$ cat config.mk
export PLATFORM = asap7
export DESIGN_NAME = crc16_frame_tx_flat
export DESIGN_NICKNAME = d
export VERILOG_FILES = /design/src/rtl/crc16_pkg.sv /design/src/rtl/crc16_frame_tx_if.sv /design/src/rtl/crc16_ser_step.sv /design/src/rtl/crc16_frame_tx.sv /design/src/flat_wrapper.sv
export SDC_FILE = /design/constraint.sdc
export NUM_CORES = 1
export LEC_CHECK = 0
export BUFFER_PORTS_ARGS = -buffer_cell BUFx2_ASAP7_75t_R
export CAP_MARGIN = 20
export CORE_AREA = 1 1 10.8 18.3
export CORNER = TC
export DETAILED_ROUTE_END_ITERATION = 7
export DIE_AREA = 0 0 11.8 19.3
export GPL_ROUTABILITY_DRIVEN = 0
export MAX_ROUTING_LAYER = M5
export SYNTH_ARGS = -nofsm -noshare
export SYNTH_HDL_FRONTEND = slang
export SYNTH_SLANG_ARGS = --single-unit
export TNS_END_PERCENT = 5
$ cat constraint.sdc
# times in ps, capacitances in fF
create_clock -name clk -period 740 [get_ports clk]
set_clock_uncertainty 5 [all_clocks]
set_input_delay 148 -clock clk [delete_from_list [all_inputs] [get_ports clk]]
set_output_delay 148 -clock clk [all_outputs]
set_load 2 [all_outputs]
$ cat src/rtl/crc16_pkg.sv
// Shared constants, state type and final-CRC helper for the CRC-16 serial framer.
// Optional macro CRC16_XOROUT_EN: when defined the appended CRC is inverted (xorout 16'hFFFF).
package crc16_pkg;

  localparam logic [15:0] CRC16_POLY = 16'h1021;
  localparam logic [15:0] CRC16_SEED = 16'hFFFF;

  typedef enum logic [1:0] {
    IDLE = 2'd0,
    DATA = 2'd1,
    WAIT = 2'd2,
    CRC  = 2'd3
  } state_e;

  // Value that goes on the wire and into crc_out once the data bits are done.
  function automatic logic [15:0] crc16_final(input logic [15:0] lfsr);
`ifdef CRC16_XOROUT_EN
    return ~lfsr;
`else
    return lfsr;
`endif
  endfunction

endpackage

$ cat src/rtl/crc16_frame_tx_if.sv
// Byte input handshake plus serial output bundle of the CRC-16 framer.
// master: upstream byte source and serial link; slave: the framer itself.
interface crc16_frame_tx_if;
  logic [7:0]  s_data;
  logic        s_valid;
  logic        s_last;
  logic        s_ready;
  logic        tx_en;
  logic        tx_bit;
  logic        tx_valid;
  logic        tx_sof;
  logic        tx_eof;
  logic        busy;
  logic [15:0] crc_out;

  modport master (
    output s_data, s_valid, s_last, tx_en,
    input  s_ready, tx_bit, tx_valid, tx_sof, tx_eof, busy, crc_out
  );

  modport slave (
    input  s_data, s_valid, s_last, tx_en,
    output s_ready, tx_bit, tx_valid, tx_sof, tx_eof, busy, crc_out
  );
endinterface

$ cat src/rtl/crc16_ser_step.sv
// One-bit serial CRC-16 LFSR update; shared with the receive-side checker.
module crc16_ser_step
  import crc16_pkg::*;
(
  input  logic [15:0] i_lfsr,
  input  logic        i_bit,
  output logic [15:0] o_lfsr
);

  logic w_fb;

  // Feedback is the incoming bit against the register MSB.
  always_comb begin
    w_fb   = i_bit ^ i_lfsr[15];
    o_lfsr = {i_lfsr[14:0], 1'b0} ^ (w_fb ? CRC16_POLY : 16'h0000);
  end

endmodule

$ cat src/rtl/crc16_frame_tx.sv
// Byte-to-serial framer: shifts bytes out MSB-first on tx_en strobes, then appends CRC-16.
// Optional macro CRC16_XOROUT_EN (see crc16_pkg) inverts the appended CRC and crc_out.
module crc16_frame_tx
  import crc16_pkg::*;
#(
  parameter logic [15:0] SEED       = CRC16_SEED,
  parameter logic        IDLE_LEVEL = 1'b1
) (
  input  logic             clk,
  input  logic             rst,
  crc16_frame_tx_if.slave  io_bus
);

  state_e      r_state;
  state_e      w_state_next;
  logic [7:0]  r_shreg;
  logic        r_last;
  logic [15:0] r_lfsr;
  logic [3:0]  r_bitcnt;
  logic [15:0] r_crcsh;
  logic [7:0]  r_hold;
  logic        r_hold_last;
  logic        r_hold_full;
  logic        r_sof;
  logic [15:0] r_crc_out;

  logic        w_tx_valid;
  logic        w_ready;
  logic        w_step;
  logic        w_accept;
  logic        w_byte_end;
  logic [15:0] w_lfsr_next;

  crc16_ser_step u_step (
    .i_lfsr (r_lfsr),
    .i_bit  (r_shreg[7]),
    .o_lfsr (w_lfsr_next)
  );

  // Handshake qualifiers; s_ready is forced low while reset is asserted.
  always_comb begin
    w_step     = io_bus.tx_en & w_tx_valid;
    w_accept   = io_bus.s_valid & w_ready & rst;
    w_byte_end = w_step & (r_bitcnt == 4'd0);
  end

  // State register.
  always_ff @(posedge clk or negedge rst) begin
    if (!rst) begin
      r_state <= IDLE;
    end else begin
      r_state <= w_state_next;
    end
  end

  // Next-state logic.
  always_comb begin
    w_state_next = r_state;
    case (r_state)
      IDLE: if (w_accept) w_state_next = DATA;
      DATA: begin
        if (w_byte_end) begin
          if (r_last)                        w_state_next = CRC;
          else if (r_hold_full || w_accept)  w_state_next = DATA;
          else                               w_state_next = WAIT;
        end
      end
      WAIT: if (w_accept) w_state_next = DATA;
      CRC:  if (w_byte_end) w_state_next = IDLE;
      default: w_state_next = IDLE;
    endcase
  end

  // Output decode from the current state.
  always_comb begin
    w_tx_valid       = 1'b0;
    w_ready          = 1'b0;
    io_bus.tx_bit    = IDLE_LEVEL;
    io_bus.tx_sof    = 1'b0;
    io_bus.tx_eof    = 1'b0;
    io_bus.busy      = (r_state != IDLE);
    case (r_state)
      IDLE: w_ready = 1'b1;
      DATA: begin
        w_tx_valid    = 1'b1;
        io_bus.tx_bit = r_shreg[7];
        io_bus.tx_sof = r_sof;
        // A last byte in the shifter or hold blocks further input until IDLE.
        w_ready       = ~r_hold_full & ~r_last;
      end
      WAIT: w_ready = 1'b1;
      CRC: begin
        w_tx_valid    = 1'b1;
        io_bus.tx_bit = r_crcsh[15];
        io_bus.tx_eof = (r_bitcnt == 4'd0);
      end
      default: ;
    endcase
    io_bus.tx_valid = w_tx_valid;
    io_bus.s_ready  = w_ready & rst;
    io_bus.crc_out  = r_crc_out;
  end

  // Datapath: shifter, LFSR, bit counter, skid register and result capture.
  always_ff @(posedge clk or negedge rst) begin
    if (!rst) begin
      r_shreg     <= 8'h00;
      r_last      <= 1'b0;
      r_lfsr      <= 16'h0000;
      r_bitcnt    <= 4'd0;
      r_crcsh     <= 16'h0000;
      r_hold      <= 8'h00;
      r_hold_last <= 1'b0;
      r_hold_full <= 1'b0;
      r_sof       <= 1'b0;
      r_crc_out   <= 16'h0000;
    end else begin
      case (r_state)
        IDLE: begin
          if (w_accept) begin
            r_shreg  <= io_bus.s_data;
            r_last   <= io_bus.s_last;
            r_lfsr   <= SEED;
            r_bitcnt <= 4'd7;
            r_sof    <= 1'b1;
          end
        end
        DATA: begin
          if (w_step) begin
            r_lfsr <= w_lfsr_next;
            r_sof  <= 1'b0;
            if (r_bitcnt == 4'd0) begin
              if (r_last) begin
                r_crcsh  <= crc16_final(w_lfsr_next);
                r_bitcnt <= 4'd15;
              end else if (r_hold_full) begin
                r_shreg     <= r_hold;
                r_last      <= r_hold_last;
                r_hold_full <= 1'b0;
                r_bitcnt    <= 4'd7;
              end else if (w_accept) begin
                r_shreg  <= io_bus.s_data;
                r_last   <= io_bus.s_last;
                r_bitcnt <= 4'd7;
              end
            end else begin
              r_shreg  <= {r_shreg[6:0], 1'b0};
              r_bitcnt <= r_bitcnt - 4'd1;
            end
          end
          // At a byte boundary an accepted byte bypasses the skid register.
          if (w_accept && !w_byte_end) begin
            r_hold      <= io_bus.s_data;
            r_hold_last <= io_bus.s_last;
            r_hold_full <= 1'b1;
          end
        end
        WAIT: begin
          if (w_accept) begin
            r_shreg  <= io_bus.s_data;
            r_last   <= io_bus.s_last;
            r_bitcnt <= 4'd7;
          end
        end
        CRC: begin
          if (w_step) begin
            r_crcsh  <= {r_crcsh[14:0], 1'b0};
            r_bitcnt <= r_bitcnt - 4'd1;
            if (r_bitcnt == 4'd0) r_crc_out <= crc16_final(r_lfsr);
          end
        end
        default: ;
      endcase
    end
  end

endmodule

$ cat src/flat_wrapper.sv
// flat-port wrapper written by rule: the top's interface ports become plain ports
module crc16_frame_tx_flat import crc16_pkg::*;
#(
  parameter logic [15:0] SEED       = CRC16_SEED,
  parameter logic        IDLE_LEVEL = 1'b1
)
  (clk, rst, io_bus_s_data, io_bus_s_valid, io_bus_s_last, io_bus_tx_en, io_bus_s_ready, io_bus_tx_bit, io_bus_tx_valid, io_bus_tx_sof, io_bus_tx_eof, io_bus_busy, io_bus_crc_out);
  crc16_frame_tx_if io_bus_i ();
  input  logic clk;
  input  logic rst;
  input wire logic [$bits(io_bus_i.s_data)-1:0] io_bus_s_data;
  input wire logic [$bits(io_bus_i.s_valid)-1:0] io_bus_s_valid;
  input wire logic [$bits(io_bus_i.s_last)-1:0] io_bus_s_last;
  input wire logic [$bits(io_bus_i.tx_en)-1:0] io_bus_tx_en;
  output wire logic [$bits(io_bus_i.s_ready)-1:0] io_bus_s_ready;
  output wire logic [$bits(io_bus_i.tx_bit)-1:0] io_bus_tx_bit;
  output wire logic [$bits(io_bus_i.tx_valid)-1:0] io_bus_tx_valid;
  output wire logic [$bits(io_bus_i.tx_sof)-1:0] io_bus_tx_sof;
  output wire logic [$bits(io_bus_i.tx_eof)-1:0] io_bus_tx_eof;
  output wire logic [$bits(io_bus_i.busy)-1:0] io_bus_busy;
  output wire logic [$bits(io_bus_i.crc_out)-1:0] io_bus_crc_out;
  assign io_bus_i.s_data = io_bus_s_data;
  assign io_bus_i.s_valid = io_bus_s_valid;
  assign io_bus_i.s_last = io_bus_s_last;
  assign io_bus_i.tx_en = io_bus_tx_en;
  assign io_bus_s_ready = io_bus_i.s_ready;
  assign io_bus_tx_bit = io_bus_i.tx_bit;
  assign io_bus_tx_valid = io_bus_i.tx_valid;
  assign io_bus_tx_sof = io_bus_i.tx_sof;
  assign io_bus_tx_eof = io_bus_i.tx_eof;
  assign io_bus_busy = io_bus_i.busy;
  assign io_bus_crc_out = io_bus_i.crc_out;
  crc16_frame_tx #(.SEED(SEED), .IDLE_LEVEL(IDLE_LEVEL)) u_core (.clk(clk), .rst(rst), .io_bus(io_bus_i));
endmodule
[After elaboration in Yosys (flattened, before gate mapping)]
Cells that the tools add are included.
Storage, ports and cells
  word-level logic and storage cells: 104
  flip-flop bits (word level): 74
  input port bits: 13
  output and inout bits: 22
Operators by class
  reductions and logical operators: 22
  $add $sub $neg: 1
  equal/unequal tests: 13
  multiplexer cells: 47
  bitwise logic cells: 10
Operators by type and width (number)
  $mux 16: 6
  $pmux 16 s2: 2
  $mux 8: 5
  $mux 4: 6
  $ne 2x1->1 const B: 8
  $pmux 8 s2: 1
  $xor 16x13->16: 1
  $mux 1: 15
  $mux 13: 1
  $pmux 4 s3: 1
  $reduce_and 3->1: 4
  $reduce_bool 2->1: 6
  $mux 2: 5
  $pmux 1 s2: 4
  $reduce_and 4->1: 2
  $and 1x1->1: 6
  $pmux 2 s3: 1
  $reduce_and 5->1: 1
  $eq 2x2->1 const B: 2
  $logic_not 4->1: 1
  $reduce_and 2->1: 2
  $reduce_or 2->1: 2
  $sub 4x1->4 const B: 1
  $ne 3x3->1 const B: 1
  8 further kinds: 9

[Logic depth before layout (Yosys ltp)]
  depth in word-level cells: 11
  mapped depth: 8

[Hierarchy]
From an unflattened synthesis, not the netlist that was laid out.
Unflattened totals
  cell total of the unflattened synthesis: 411
  area, all modules: 58.510 µm²
Modules (own cells, without submodules)
  crc16_frame_tx: cells an instance 393, instances 1, sequential area each 28.052 µm², area an instance 56.920 µm²
  crc16_ser_step: cells an instance 18, instances 1, sequential area each 0.000 µm², area an instance 1.589 µm²

[Worst setup path before layout]
No wires, ideal clock.
  kind: reg-to-output
  start: register u_core.r_state[1]
  end: output io_bus_tx_eof
  data required time: 587.0 ps
  arrival: 211.5 ps
  cell stages (with the launch flop): 6
  setup slack: 375.5 ps
  path through: DFFASRHQNx1 -> BUFx3 -> NOR2x1 -> BUFx2 -> BUFx3 -> AND2x2
On the way
  word-level cells in the longest chain between the ends: 2
Ends and longest elaborated chain
  start, declared: line crc16_frame_tx.sv:14  | state_e r_state;
  start signal, assigned: line crc16_frame_tx.sv:52  | r_state <= w_state_next;
  $eq 2x2->1: line crc16_frame_tx.sv:82  | case (r_state)
  $mux 1: line crc16_frame_tx.sv:82
  end, declared: line flat_wrapper.sv:19  | output wire logic [$bits(io_bus_i.tx_eof)-1:0] io_bus_tx_eof;
No other way between the ends.

[Worst setup path after layout]
Ends and elaborated chain as after synthesis.

==> out/metrics.yaml <==
status: "completed"
grt_max_degree: 56
dpl_cell_area_um2: 64.01
maxCapViolCount: 0
hold_depth: 1
area_delta_synth_final_pct: 15.11
drive_gt1_frac: 0.2668
drt_first_pass_iters: 4
syn_avg_cell_area_um2: 0.1519
root_buffer: "BUFx4"
postCtsResizedCells: 0
p_leak_uw: 0.04286
n_fill_cell: 838
synth_ff_type: "DFFASRHQNx1"
dp_hpwl_um: 761.4
yosysWarnings: 1
crit_path_end_kind: "output pin"
powerDensity_mw_per_mm2: 8289
cp.required_ps: 587
hold_viol: 0
critPathKind: "register to output pin"
rr_worst_depth: 4
drt-m2-wl_um: 362
cts-htree-levels: 3
slew_headroom: 0.3302
p_total_uw: 545.0
cts_setup_buffers: 0
cts_tree: "built"
io_buffers: 34
finalSetupViolations: 0
ir_worst_vdd_v: 0.001763
finalWirelength_mm: 1.022
fmax_mhz: 1947
drtIter0Drc: 60
num_vias: 3581
wl_per_cell_um: 1.698
io_pins: 35
wl_m3_um: 577
grt_pass1_vias: 3482
final.min_clock_period_ps: 513.7
ys_types: 33
clock_latency_ps: 64
syn_area_um2: 57.12
drtAntennaViolNets: 0
die_width_um: 11.80
numCtsBuffers: 9
hp-start: "u_core.r_crcsh[5]$_DFFE_PN0P_"
route.m4.wl_um: 60
area.sequential_um2: 28.05
worstHoldEndpoint: "u_core.r_crcsh[5]$_DFFE_PN0P_"
drt-vias-per-instance: 5.949
finalMaxSlewViolations: 0
worst_slew_pin_slew_ps: 214.3
track_usage: 0.07660
rsz0062_at_grt: "no"
core_area_um2: 166.3
grt_pass1_wl_mm: 1.698
r2r_start: "u_core.r_state[0]$_DFFE_PN0P_"
post-route-period-util: 0.6941
cp_max_fo: 30
cp-start-kind: "register"
drc_errors: 0
rrSetupSlack_ps: 310
initial_core_util: 0.3436
fin_nets: 484
async_flop_share: 1.000
overflow: 0
cts_buffer_depth: 2
r2r_end: "u_core.r_sof$_DFFE_PN0P_"
multiInputGateArea_um2: 24.12
cts_num_sinks: 74
synthCells: 376
cp.arrival_ps: 361
stdcell_area_um2: 65.76
antenna-diode-count: 0
final.setup.tns_ps: 0
cts_hold_buf: 0
hold_path_class: "register to register"
yosysSeqAreaShare: 0.4911
dieArea_um2: 227.7
die_h_um: 19.30
clk_pin_slew_worst_paths_ps: 24
ys_ff_latch: 74
rows: 63
==> cell usage after synthesis, drive strengths merged (4+ instances only) <==
cell | number | share of area
AND2 | 27 | 0.043
AND3 | 14 | 0.026
AND4 | 8 | 0.015
AO21 | 36 | 0.056
AO22 | 8 | 0.020
AO32 | 10 | 0.020
AOI21 | 9 | 0.018
AOI211 | 14 | 0.043
AOI22 | 10 | 0.026
BUF | 25 | 0.046
DFFASRHQN | 74 | 0.49
INV | 52 | 0.040
NAND2 | 24 | 0.038
NOR2 | 17 | 0.026
OA21 | 25 | 0.045
OAI21 | 8 | 0.016
OR3 | 4 | 0.0061
==> worst max-delay path, cell delays in order, from the launching register on <==
cell and delay (ps):
DFFASRHQNx1 150, NOR2x1 37, BUFx3 48, AND2x2 34
BUFx2 22
==> cells by family (layout without fill, tap and decap cells) <==
logic type,count (synthesis),in the layout,synth area share
DFF,74,74,0.4911
AOI/OAI and AO/OA,124,124,0.2555
other,1,74,0.0007657
buffers and inverters,77,104,0.08601
xor gates and xnor gates,3,3,0.008423
and+or+nand+nor,97,97,0.1582
==> report_power, final <==
| group | total [uW] | switching, uW | internal, uW |
|---|---|---|---|
| clock | 80.4 | 44.1 | 36.3 |
| sequential | 238 | 54.9 | 183 |
| combinational | 227 | 114 | 112 |
==> layout make-up <==
| cell class | instances | area share |
|---|---|---|
| Clock buffer | 11 | 0.02018 |
| Clock inverter | 5 | 0.006430 |
| Inverter | 52 | 0.03459 |
| Multi-Input combinational cell | 224 | 0.3667 |
| Sequential cell | 74 | 0.4266 |
| Tap cell | 126 | 0.05588 |
| Tie cell | 74 | 0.04922 |
| Timing Repair Buffer | 36 | 0.04035 |
==> through the flow <==
stage	hold slack (ps)	worst slack, ps	std cells	utilization
6_report	53.26	226.3	602	0.3955
5_1_grt	54.11	209.0	602	0.3955
4_1_cts	53.39	224.8	602	0.3955
3_5_place_dp	54.33	299.2	586	0.3850
3_3_place_gp	53.99	300.9	586	0.3850
2_1_floorplan	51.74	375.5	449	-
==> routing by layer <==
metal,global-route usage,vias to the layer above,share of wire
M7,-,-,0
M3,0.1325,133,0.56
M6,-,0,0
M2,0.1164,2041,0.35
M5,0.01756,0,0.021
M1,-,1385,-
M4,0.01749,22,0.059
==> how the worst max path moves through the flow <==
| stage | from | endpoint | depth (start not counted) |
|---|---|---|---|
| 2_1_floorplan | u_core.r_state[1]$_DFFE_PN0P_ | io_bus_tx_eof | 5 |
| 3_3_place_gp | u_core.r_state[1]$_DFFE_PN0P_ | io_bus_tx_eof | 4 |
| 3_5_place_dp | u_core.r_state[1]$_DFFE_PN0P_ | io_bus_tx_eof | 4 |
| 4_1_cts | u_core.r_state[1]$_DFFE_PN0P_ | io_bus_tx_eof | 4 |
| 5_1_grt | u_core.r_state[1]$_DFFE_PN0P_ | io_bus_tx_eof | 4 |
| 6_report | u_core.r_state[1]$_DFFE_PN0P_ | io_bus_tx_eof | 4 |
==> cells in the final DEF, fill, tap and decap left out, types with 3 or more instances in the layout <==
cell         count
NOR2x1          17
INVx1           52
AND4x1           7
AO32x1          10
AOI211x1        14
XNOR2x2          3
BUFx4            9
AO22x2           8
DFFASRHQNx1     74
AND3x1          12
AOI21x1          9
NAND2x1         23
TIEHIx1         74
AO21x1          34
OAI21x1          8
AOI22x1         10
AND2x2          25
OA21x2          25
BUFx2           34
OR3x1            4
==> state kept, by name, summed over array words and instances, names as in the netlist, 2 cells and up <==
signal                 count
u_core.io_bus.crc_out     16
u_core.r_lfsr             16
u_core.r_state             2
u_core.r_bitcnt            4
u_core.r_hold              8
u_core.r_shreg             8
u_core.r_crcsh            16
No activity file was read; power rests on OpenSTA's default activity.
